**src/rtl/alu_pkg.sv**
```systemverilog
// alu_pkg: opcodes, output-register states, width and opcode helpers for the ALU result stage
package alu_pkg;
  localparam int ALU_WIDTH = 16;
  typedef enum logic [2:0] {
    OP_NOP  = 3'd0,
    OP_CLR  = 3'd1,
    OP_LOAD = 3'd2,
    OP_XOR  = 3'd3,
    OP_XNOR = 3'd4,
    OP_EMIT = 3'd5
  } alu_op_e;
  typedef enum logic {ST_EMPTY, ST_FULL} out_state_e;
  function automatic logic is_legal_op(input logic [2:0] op);
    return op <= OP_EMIT;
  endfunction
  function automatic logic emits_beat(input logic [2:0] op);
    return op != OP_NOP && is_legal_op(op);
  endfunction
endpackage

```
**src/rtl/alu_flag_gen.sv**
```systemverilog
// alu_flag_gen: zero/parity flags of the next beat value; parity only with ALU_PARITY_EN
module alu_flag_gen #(
  parameter int WIDTH = 16
) (
  input  logic [WIDTH-1:0] data,
  output logic             zero
`ifdef ALU_PARITY_EN
  , output logic           parity
`endif
);
  assign zero = data == '0;
`ifdef ALU_PARITY_EN
  assign parity = ^data;
`endif
endmodule

```
**src/rtl/alu_result_stage.sv**
```systemverilog
// alu_result_stage: accumulator plus valid/ready result register with flags and beat counter
// Optional flag_parity output and register exist only when ALU_PARITY_EN is defined.
module alu_result_stage
  import alu_pkg::*;
#(
  parameter int WIDTH = ALU_WIDTH
) (
  input  logic             clk,
  input  logic             rst_n,
  input  logic             in_valid,
  output logic             in_ready,
  input  logic [2:0]       opcode,
  input  logic [WIDTH-1:0] xor_result,
  input  logic [WIDTH-1:0] xnor_result,
  input  logic [WIDTH-1:0] load_data,
  output logic [WIDTH-1:0] acc,
  output logic             out_valid,
  input  logic             out_ready,
  output logic [WIDTH-1:0] out_data,
  output logic             flag_zero,
`ifdef ALU_PARITY_EN
  output logic             flag_parity,
`endif
  output logic             flag_err,
  output logic [7:0]       beat_cnt
);
  out_state_e       state_q, state_d;
  logic [WIDTH-1:0] acc_q, acc_d, out_data_q, out_data_d;
  logic             flag_zero_q, flag_zero_d, flag_err_q, flag_err_d;
  logic [7:0]       beat_cnt_q, beat_cnt_d;
  logic             accept, beat, out_xfer, nxt_zero;
`ifdef ALU_PARITY_EN
  logic             flag_parity_q, flag_parity_d, nxt_parity;
`endif

  assign out_valid = state_q == ST_FULL;
  assign in_ready  = !out_valid || out_ready;
  assign accept    = in_valid && in_ready;
  assign beat      = accept && emits_beat(opcode);
  assign out_xfer  = out_valid && out_ready;

  // flags are taken from the value the accumulator is about to hold
  alu_flag_gen #(.WIDTH(WIDTH)) u_flags (
    .data (acc_d),
    .zero (nxt_zero)
`ifdef ALU_PARITY_EN
    , .parity (nxt_parity)
`endif
  );

  always_comb begin
    state_d = state_q;
    if (beat) state_d = ST_FULL;
    else if (out_xfer) state_d = ST_EMPTY;
  end

  always_comb begin
    acc_d = !accept            ? acc_q :
            opcode == OP_CLR   ? '0 :
            opcode == OP_LOAD  ? load_data :
            opcode == OP_XOR   ? xor_result :
            opcode == OP_XNOR  ? xnor_result : acc_q;
    out_data_d  = beat ? acc_d : out_data_q;
    flag_zero_d = beat ? nxt_zero : flag_zero_q;
    flag_err_d  = !accept              ? flag_err_q :
                  !is_legal_op(opcode) ? 1'b1 :
                  opcode == OP_CLR     ? 1'b0 : flag_err_q;
    beat_cnt_d  = out_xfer ? beat_cnt_q + 8'd1 : beat_cnt_q;
  end

`ifdef ALU_PARITY_EN
  assign flag_parity_d = beat ? nxt_parity : flag_parity_q;
  always_ff @(posedge clk or negedge rst_n)
    if (!rst_n) flag_parity_q <= 1'b0;
    else flag_parity_q <= flag_parity_d;
  assign flag_parity = flag_parity_q;
`endif

  always_ff @(posedge clk or negedge rst_n) begin
    if (!rst_n) begin
      state_q     <= ST_EMPTY;
      acc_q       <= '0;
      out_data_q  <= '0;
      flag_zero_q <= 1'b0;
      flag_err_q  <= 1'b0;
      beat_cnt_q  <= '0;
    end else begin
      state_q     <= state_d;
      acc_q       <= acc_d;
      out_data_q  <= out_data_d;
      flag_zero_q <= flag_zero_d;
      flag_err_q  <= flag_err_d;
      beat_cnt_q  <= beat_cnt_d;
    end
  end

  assign acc       = acc_q;
  assign out_data  = out_data_q;
  assign flag_zero = flag_zero_q;
  assign flag_err  = flag_err_q;
  assign beat_cnt  = beat_cnt_q;
endmodule

```
**config.mk**
```make
export PLATFORM = asap7
export DESIGN_NAME = alu_result_stage
export DESIGN_NICKNAME = d
export VERILOG_FILES = /design/src/rtl/alu_pkg.sv /design/src/rtl/alu_flag_gen.sv /design/src/rtl/alu_result_stage.sv
export SDC_FILE = /design/constraint.sdc
export NUM_CORES = 1
export LEC_CHECK = 0
export ABC_CLOCK_PERIOD_IN_PS = 680
export CORE_ASPECT_RATIO = 0.6
export CORE_MARGIN = 2
export CORE_UTILIZATION = 40
export CORNER = TC
export DETAILED_ROUTE_END_ITERATION = 12
export DONT_BUFFER_PORTS = 1
export PLACE_DENSITY = 0.68
export SYNTH_ARGS = -nofsm -noshare
export SYNTH_HDL_FRONTEND = slang
export SYNTH_SLANG_ARGS = --single-unit
```
**constraint.sdc**
```tcl
# times in ps, capacitances in fF
create_clock -name clk -period 680 [get_ports clk]
set_clock_uncertainty 10 [all_clocks]
set_input_delay 102 -clock clk [delete_from_list [all_inputs] [get_ports clk]]
set_output_delay 102 -clock clk [all_outputs]
set_load 10 [all_outputs]
```
==> results of run 1 <==
==> per-stage QoR <==
step	area [µm²]	worst slack [ps]	utilization, %	total power [mW]
after floorplan	43.4	329	-	0.266
after global placement	42.9	278	43.4	0.274
after detailed placement	42.9	270	43.4	0.275
after CTS	43.8	300	44.3	0.323
after global routing	43.8	289	44.3	0.331
final	43.8	298	44.3	0.321
==> final timing paths <==
path,start,to,slack (ps)
setup reg to reg,out_valid$_DFFE_PN0P_,flag_zero$_DFFE_PN0P_,298
setup / recovery,out_valid$_DFFE_PN0P_,flag_zero$_DFFE_PN0P_,298
min in group clk,load_data[14],acc[14]$_DFF_PN0_,41
max in group asynchronous,rst_n,acc[2]$_DFF_PN0_,631
hold / removal,rst_n,acc[10]$_DFF_PN0_,5
hold reg to reg,out_data[14]$_DFFE_PN0P_,out_data[14]$_DFFE_PN0P_,47
==> worst register-to-register path: stages, from the launching register on <==
cell and delay (ps):
DFFASRHQNx1 78, OAI21x1 77, AO31x2 62, AO221x1 30, AND4x1 33, AND5x1 43, AO32x2 31
==> state kept, by name, summed over array words and instances, names as in the netlist <==
| name | cells |
|---|---|
| out_data | 16 |
| acc | 16 |
| flag_zero | 1 |
| beat_cnt | 8 |
| flag_err | 1 |
| out_valid | 1 |
==> cells in the mapped netlist, types with 2 or more instances <==
cell / count
AND5x1: 3
OA211x2: 8
AOI22x1: 3
AO221x1: 15
BUFx3: 4
DFFASRHQNx1: 43
OR3x1: 22
AND2x2: 8
OR4x1: 7
NOR3x1: 7
OAI21x1: 7
NOR2x1: 3
AOI21x1: 6
AND4x1: 5
AO21x1: 17
OR2x2: 4
BUFx6f: 5
INVx1: 69
XNOR2x2: 5
AND3x1: 5
OA33x2: 2
NAND2x1: 19
BUFx2: 13
OA22x2: 3
AO32x1: 2
OA21x2: 28
==> cells by family after synthesis <==
family                 after synthesis  share of synthesized area [%]
AO/OA/AOI/OAI                       95                           26.8
buffers and inverters               93                           12.6
AND/OR/NAND/NOR                     83                           19.3
flip-flops                          43                           39.3
XOR/XNOR                             5                           1.93
other                                1                          0.105
==> layout make-up <==
| cell class | instances | area [µm²] |
|---|---|---|
| tap | 56 | 1.63 |
| sequential | 43 | 16.3 |
| multi-input combinational | 183 | 19.9 |
| tie | 43 | 1.88 |
| inverter | 70 | 3.09 |
| fill | 554 | 55.0 |
| clock buffer | 8 | 0.933 |
==> metal layers <==
layer	up-vias	share of wire [%]	global-route usage, %
M7	-	0	0
M4	62	19	5.34
M6	0	0	0
M3	271	39	10.5
M5	0	7.1	3.08
M1	1095	-	-
M2	1703	35	14.1
==> where the power goes <==
part / leakage, nW / total, mW / internal [mW] / switching, mW
Combinational: 16.4 / 0.162 / 0.0424 / 0.120
Sequential: 7.52 / 0.109 / 0.0940 / 0.0150
Clock: 1.14 / 0.0495 / 0.0246 / 0.0249
==> placed cells by master (no fill, tap or decap), types with 6 or more instances in the layout <==
cell / synthesis / layout
TIEHIx1: 1 / 43
OR3x1: 22 / 22
OAI21x1: 7 / 7
NAND2x1: 19 / 19
INVx1: 69 / 69
AO21x1: 17 / 17
AO221x1: 15 / 15
OA211x2: 8 / 8
AOI21x1: 6 / 6
DFFASRHQNx1: 43 / 43
NOR3x1: 7 / 7
AND2x2: 8 / 8
OR4x1: 7 / 7
OA21x2: 28 / 28
==> results.cfg, run 1 <==
[route]
ant_nets = 0
m4RoutedLength_um = 216
drt-m2-wl_um = 402
drc = 0
dr.first_iter.drc_count = 157
drt-pass1-iter-count = 4
viasPerCell = 7.77
wirelength_um = 1150
vias = 3131
wire_per_inst_um = 2.85
dr_wl_m3_um = 446

[setup_path]
reg2reg_depth = 6
cp_cell_sequence = OAI21x1 > AO31x2 > AO221x1 > AND4x1 > AND5x1 > AO32x2
crit_family = compound AO/OA/AOI/OAI gates
crit_cells = 6
crit_arrival_ps = 411
crit_type = reg -> reg
crit_fanout = 14
path_buf_inv = 0
cp-end-kind = flip-flop
cpPeakStageDelay_ps = 78
critPathRequiredTime_ps = 710
critPathLaunchType = flip-flop
crit_slowest_cell = DFFASRHQNx1

[yosys]
syn_area_per_cell_um2 = 0.130
ys_async_sr_fraction_pct = 100
synth_area_um2 = 41.5
synth_ff_type = DFFASRHQNx1
synthCells = 320
yosysTopAreaCell = DFFASRHQNx1
ys_seq_elements = 43
yosys_warnings = 1
synth_cell_type_count = 33
synthTopCellsByArea = DFFASRHQNx1, INVx1, OA21x2, AO221x1, OR3x1
ys_seq_area_share_pct = 39.3
yosysTopAreaCellShare_pct = 39.3

[power]
peakVddDrop_v = 0.00154
power.leakage_nw = 25.1
p_per_area_nw_per_um2 = 7320

[clock_network]
cts.clk_slew.worst_paths_ps = 28
cts_setup_buffers = 0
htree_levels = 2
cts_num_sinks = 43
clock_latency_ps = 60
cts_hold_buf = 0
cts_resized = 0
cts_tree = built
root_buffer = BUFx4
cts_max_path_buffers = 2
numCtsBuffers = 5

[worst_hold_path]
hold_path.class = in -> async

[cells_and_area]
final_cell_count_no_fill = 403
area_growth_pct = 5.44
drive_gt1_share_pct = 20.2
antennaDiodeCount = 0
fin_nets = 401

[sta]
tns_ps = 0
hold_viol_final = 0
drv_slew = 0
period_minus_slack_ps = 382
tightest_slew_ps = 146
fmax_ghz = 2.62
relSlewSlack_pct = 54.3
whs_ps = 4.84
setup_viol = 0
finalCritPeriodShare_pct = 56.1
rsz0062_at_grt = no

[floorplan]
ios = 99
start_util_pct = 42.0
fp.dieH_um = 11.9
design.die.area_um2 = 204
die_w_um = 17.2
core.rowCount = 28
core_um2 = 98.8

[placement]
dp.cells = 395
globalplace.congestion = 0.560
dp_hpwl_um = 927
portBuffers = 0

[global_routing]
track_usage_pct = 6.65
grt_max_degree = 44
first_global_vias = 2800
grt_overflow = 0
grt_pass1_wl_um = 1640

[outcome]
status = finished clean

[job]
cap_viol_max_count = 0
Power figures use the tool's default switching activity.
==> inputs of run 2 (changes only) <==
- ABC_CLOCK_PERIOD_IN_PS: 680 -> 380
- clock period: 680 -> 380 ps (I/O delays scaled with it)
==> run 2 against run 1 <==
Clock power increased by 76%. Routed wire length down 1.7%. Maximum frequency is 22% higher. Count of clock-buffer cells in the layout fell by 1. Power increased by 82%. Design area grew 2.6%. Die area unchanged. Register-to-register slack worse by 230 ps. Sequential power is 79% higher. Critical endpoint unchanged.
==> results.cfg, run 2 (synthesized netlist as in run 1, its figures left out) <==
[setup_path]
crit_family = compound AO/OA/AOI/OAI gates
crit_fanout = 10
critPathLaunchType = flip-flop
crit_arrival_ps = 342
path_buf_inv = 0
crit_type = reg -> reg
cp_cell_sequence = OA21x2 > OA31x2 > AND5x1 > OR4x1 > NOR3x1 > AO32x2
reg2reg_depth = 6
cpPeakStageDelay_ps = 77
r2r_start = out_valid$_DFFE_PN0P_
crit_slowest_cell = DFFASRHQNx1
r2r-end = flag_zero$_DFFE_PN0P_
cp-end-kind = flip-flop
reg2reg_slack_ps = 68
critPathRequiredTime_ps = 410

[cells_and_area]
final_common_cell = INVx1
drive_gt1_share_pct = 23.1
fin_nets = 415
antennaDiodeCount = 0
layout_common_cells = INVx1, DFFASRHQNx1, TIEHIx1, OA21x2, OR3x1
area_growth_pct = 8.22
fill_cells = 556

[global_routing]
track_usage_pct = 6.55
grt_max_degree = 44
grt_overflow = 0
grt_pass1_wl_um = 1630
first_global_vias = 2804

[sta]
period_minus_slack_ps = 312
drv_slew = 0
tightest_slew_ps = 198
tns_ps = 0
fmax_ghz = 3.20
whs_ps = 7.57
setup_viol = 0
rsz0062_at_grt = no
hold_viol_final = 0
finalCritPeriodShare_pct = 82.1
relSlewSlack_pct = 38.1

[floorplan]
ios = 99
fp.dieH_um = 11.9
die_w_um = 17.2
design.die.area_um2 = 204
core_um2 = 98.8
core.rowCount = 28
start_util_pct = 42.0

[route]
ant_nets = 0
vias = 3197
wire_per_inst_um = 2.71
wirelength_um = 1130
dr.first_iter.drc_count = 158
drc = 0
drt-pass1-iter-count = 4
viasPerCell = 7.69

[outcome]
status = finished clean

[clock_network]
cts_max_path_buffers = 2
cts_setup_buffers = 0
cts.clk_slew.worst_paths_ps = 23
cts_num_sinks = 43
htree_levels = 2
numCtsBuffers = 5
cts_tree = built
clock_latency_ps = 57
root_buffer = BUFx4

[placement]
portBuffers = 0
globalplace.congestion = 0.588
dp_hpwl_um = 923

[worst_hold_path]
hold_path.class = in -> reg
hp-start = out_ready
hold_depth = 2
worst_hold_path.endpoint = beat_cnt[0]$_DFFE_PN0P_

[job]
cap_viol_max_count = 0

[power]
power.internal_mw = 0.295
power.leakage_nw = 26.6
peakVddDrop_v = 0.00285
p_total_mw = 0.583
p_per_area_nw_per_um2 = 13000
pwr-share-comb_pct = 51.6
switching_share_pct = 49.4
p_seq_share_pct = 33.5
power_switching_mw = 0.288
clkPwrFrac_pct = 14.9
-- run 2: area by class of cell --
cell class | instances | area (µm²) | share of cell area (%)
clock buffers | 7 | 0.889 | 1.98
inverters | 70 | 3.09 | 6.88
multi-input cells | 183 | 19.9 | 44.4
flip-flops and latches | 43 | 16.3 | 36.3
well taps | 56 | 1.63 | 3.63
tie cells | 43 | 1.88 | 4.19
repair buffers | 14 | 1.20 | 2.66
-- run 2: timing repair --
item,in CTS,in global routing
hold buffers,2,0
endpoints found under the hold margin,44,0
resized for setup,0,0
-- run 2: through the flow --
step / cells / utilization (%) / area, µm² / worst slack [ps]
final: 416 / 45.5 / 44.9 / 67.9
after global routing: 416 / 45.5 / 44.9 / 59.7
after CTS: 416 / 45.5 / 44.9 / 67.8
after detailed placement: 407 / 44.4 / 43.9 / 43.6
after global placement: 407 / 44.4 / 43.9 / 46.3
after floorplan: 362 / - / 43.4 / 73.6
-- run 2: power groups by stage --
stage	sequential [mW]	clock (mW)	combinational [mW]
2_1_floorplan	0.195	0	0.282
3_3_place_gp	0.198	0	0.300
3_5_place_dp	0.199	0	0.300
4_1_cts	0.195	0.0879	0.304
5_1_grt	0.198	0.0917	0.312
6_report	0.195	0.0870	0.301
-- run 2: how the worst max path moves through the flow --
stage                     startpoint               endpoint  slack (ps)  cells after the start
2_1_floorplan              opcode[0]  flag_zero$_DFFE_PN0P_          74                      8
3_3_place_gp               opcode[2]  flag_zero$_DFFE_PN0P_          46                      7
3_5_place_dp               opcode[2]  flag_zero$_DFFE_PN0P_          44                      7
4_1_cts        out_valid$_DFFE_PN0P_  flag_zero$_DFFE_PN0P_          68                      6
5_1_grt        out_valid$_DFFE_PN0P_  flag_zero$_DFFE_PN0P_          60                      6
6_report       out_valid$_DFFE_PN0P_  flag_zero$_DFFE_PN0P_          68                      6
-- run 2: layer usage --
metal / track usage [%] / routed length, µm
M7: 0 / 0
M3: 10.8 / 449
M6: 0 / 0
M2: 14.1 / 394
M4: 5.17 / 211
M5: 2.26 / 71
==> inputs of run 3 (changes only) <==
- ABC_CLOCK_PERIOD_IN_PS: 380 -> 300
- clock period: 380 -> 300 ps (I/O delays scaled with it)
==> run 3 against run 2 <==
Via count up 2.9%. Non-clock buffer count up 27. Sequential cell count unchanged. Clock power up 23%. Final cell count up 6.7%. Worst setup slack worse by 60 ps. Register-to-register slack worse by 60 ps. Critical path type unchanged. Critical endpoint unchanged.
==> results.cfg, run 3 (synthesized netlist as in run 1, its figures left out) <==
[sta]
tightest_slew_ps = 196
finalCritPeriodShare_pct = 97.5
hold_viol_final = 0
relSlewSlack_pct = 38.7
drv_slew = 0
setup_viol = 0
fin_ws_ps = 7.62
period_minus_slack_ps = 292
rsz0062_at_grt = yes
fmax_ghz = 3.42

[setup_path]
cp-end-kind = flip-flop
path_buf_inv = 1
crit_slowest_cell = DFFASRHQNx1
worst_path_most_repeated_cell = OA21x2
crit_fanout = 6
reg2reg_depth = 7
critPathLaunchType = flip-flop
cp_cell_sequence = OA21x2 > OA31x2 > BUFx6f > OA21x2 > AO32x1 > NOR3x1 > AO32x2
crit_family = compound AO/OA/AOI/OAI gates
crit_arrival_ps = 324
critPathRequiredTime_ps = 332
crit_type = reg -> reg
crit_cells = 7
cpPeakStageDelay_ps = 70

[floorplan]
design.die.area_um2 = 204
core.rowCount = 28
fp.dieH_um = 11.9
die_w_um = 17.2
core_um2 = 98.8
start_util_pct = 42.0
ios = 99

[job]
cap_viol_max_count = 0

[clock_network]
cts_num_sinks = 43
numCtsBuffers = 5
root_buffer = BUFx4
cts_tree = built
cts.clk_slew.worst_paths_ps = 27
clock_latency_ps = 58
htree_levels = 2
cts_max_path_buffers = 2

[cells_and_area]
seq_area_um2 = 16.3
final_cell_count_no_fill = 444
final_common_cell = INVx1
drive_gt1_share_pct = 28.9
fin_nets = 442
fill_cells = 536
antennaDiodeCount = 0
multiInputGateArea_um2 = 19.9
area_growth_pct = 14.2
layout_common_cells = INVx1, DFFASRHQNx1, TIEHIx1, OA21x2, BUFx3
post-route-util_pct = 48.0

[route]
vias = 3291
wirelength_um = 1140
drc = 0
dr.first_iter.drc_count = 148
drt-pass1-iter-count = 4
viasPerCell = 7.41
ant_nets = 0
wire_per_inst_um = 2.57

[global_routing]
grt_max_degree = 44
grt_overflow = 0
grt_pass1_wl_um = 1700
first_global_vias = 3017
track_usage_pct = 6.69

[outcome]
status = finished clean

[placement]
globalplace.congestion = 0.556
post-place-ws_ps = -1.33
dp.cells = 426
portBuffers = 0
dp_hpwl_um = 926

[power]
p_per_area_nw_per_um2 = 15900
switching_share_pct = 49.2
p_seq_share_pct = 32.7
power_switching_mw = 0.372
power.internal_mw = 0.384
peakVddDrop_v = 0.00360
power.leakage_nw = 30.0
clkPwrFrac_pct = 14.2
pwr-share-comb_pct = 53.1

[worst_hold_path]
hold_depth = 3
hold_path.class = in -> reg
run 3: cell type report:
type,instances,share of cell area (%)
repair buffers,41,7.78
clock buffers,7,1.66
tie cells,43,3.97
well taps,56,3.44
clock inverters,1,0.184
inverters,70,6.55
flip-flops and latches,43,34.4
multi-input cells,183,42.1
run 3: repair_timing:
| item | 4_1_cts | 5_1_grt |
|---|---|---|
| setup buffers | 0 | 1 |
| setup endpoints to repair | 0 | 1 |
| hold buffers | 9 | 0 |
| gates resized for setup | 0 | 0 |
| hold endpoints to repair | 49 | 0 |
run 3: per-layer routing:
layer,global-route usage (%),wire length [µm],up-vias
M1,-,-,1177
M2,15.4,427,1770
M3,11.2,457,289
M4,3.96,185,53
M5,2.32,71,2
M6,0,0,0
M7,0,0,-
run 3: power by group through the flow:
stage / registers, mW / logic, mW / clock network [mW]
floorplan: 0.247 / 0.357 / 0
global placement: 0.251 / 0.397 / 0
global route: 0.250 / 0.417 / 0.114
CTS: 0.247 / 0.406 / 0.110
finish: 0.247 / 0.402 / 0.107
detailed placement: 0.252 / 0.399 / 0
run 3: worst min-delay path, stage by stage:
cell and delay [ps]:
INVx1 4, AO221x1 28, NAND2x1 10
run 3: path summary, 6_finish.rpt:
path,end,slack (ps),start
setup / recovery,flag_zero$_DFFE_PN0P_,8,out_valid$_DFFE_PN0P_
hold / removal,acc[15]$_DFF_PN0_,3,load_data[15]
setup reg to reg,flag_zero$_DFFE_PN0P_,8,out_valid$_DFFE_PN0P_
hold reg to reg,out_data[14]$_DFFE_PN0P_,47,out_data[14]$_DFFE_PN0P_
max in group asynchronous,acc[2]$_DFF_PN0_,228,rst_n
min in group asynchronous,out_data[8]$_DFFE_PN0P_,8,rst_n
run 3: metrics by stage:
stage | setup TNS (ps) | hold WS [ps] | power (mW) | cell area, µm²
after floorplan | 0 | 13.8 | 0.604 | 43.4
final | 0 | 2.64 | 0.756 | 47.4
after detailed placement | -1.33 | 15.2 | 0.651 | 45.8
after global routing | -1.25 | 2.07 | 0.781 | 47.4
after global placement | 0 | 15.5 | 0.647 | 45.8
after CTS | 0 | 2.43 | 0.763 | 47.3
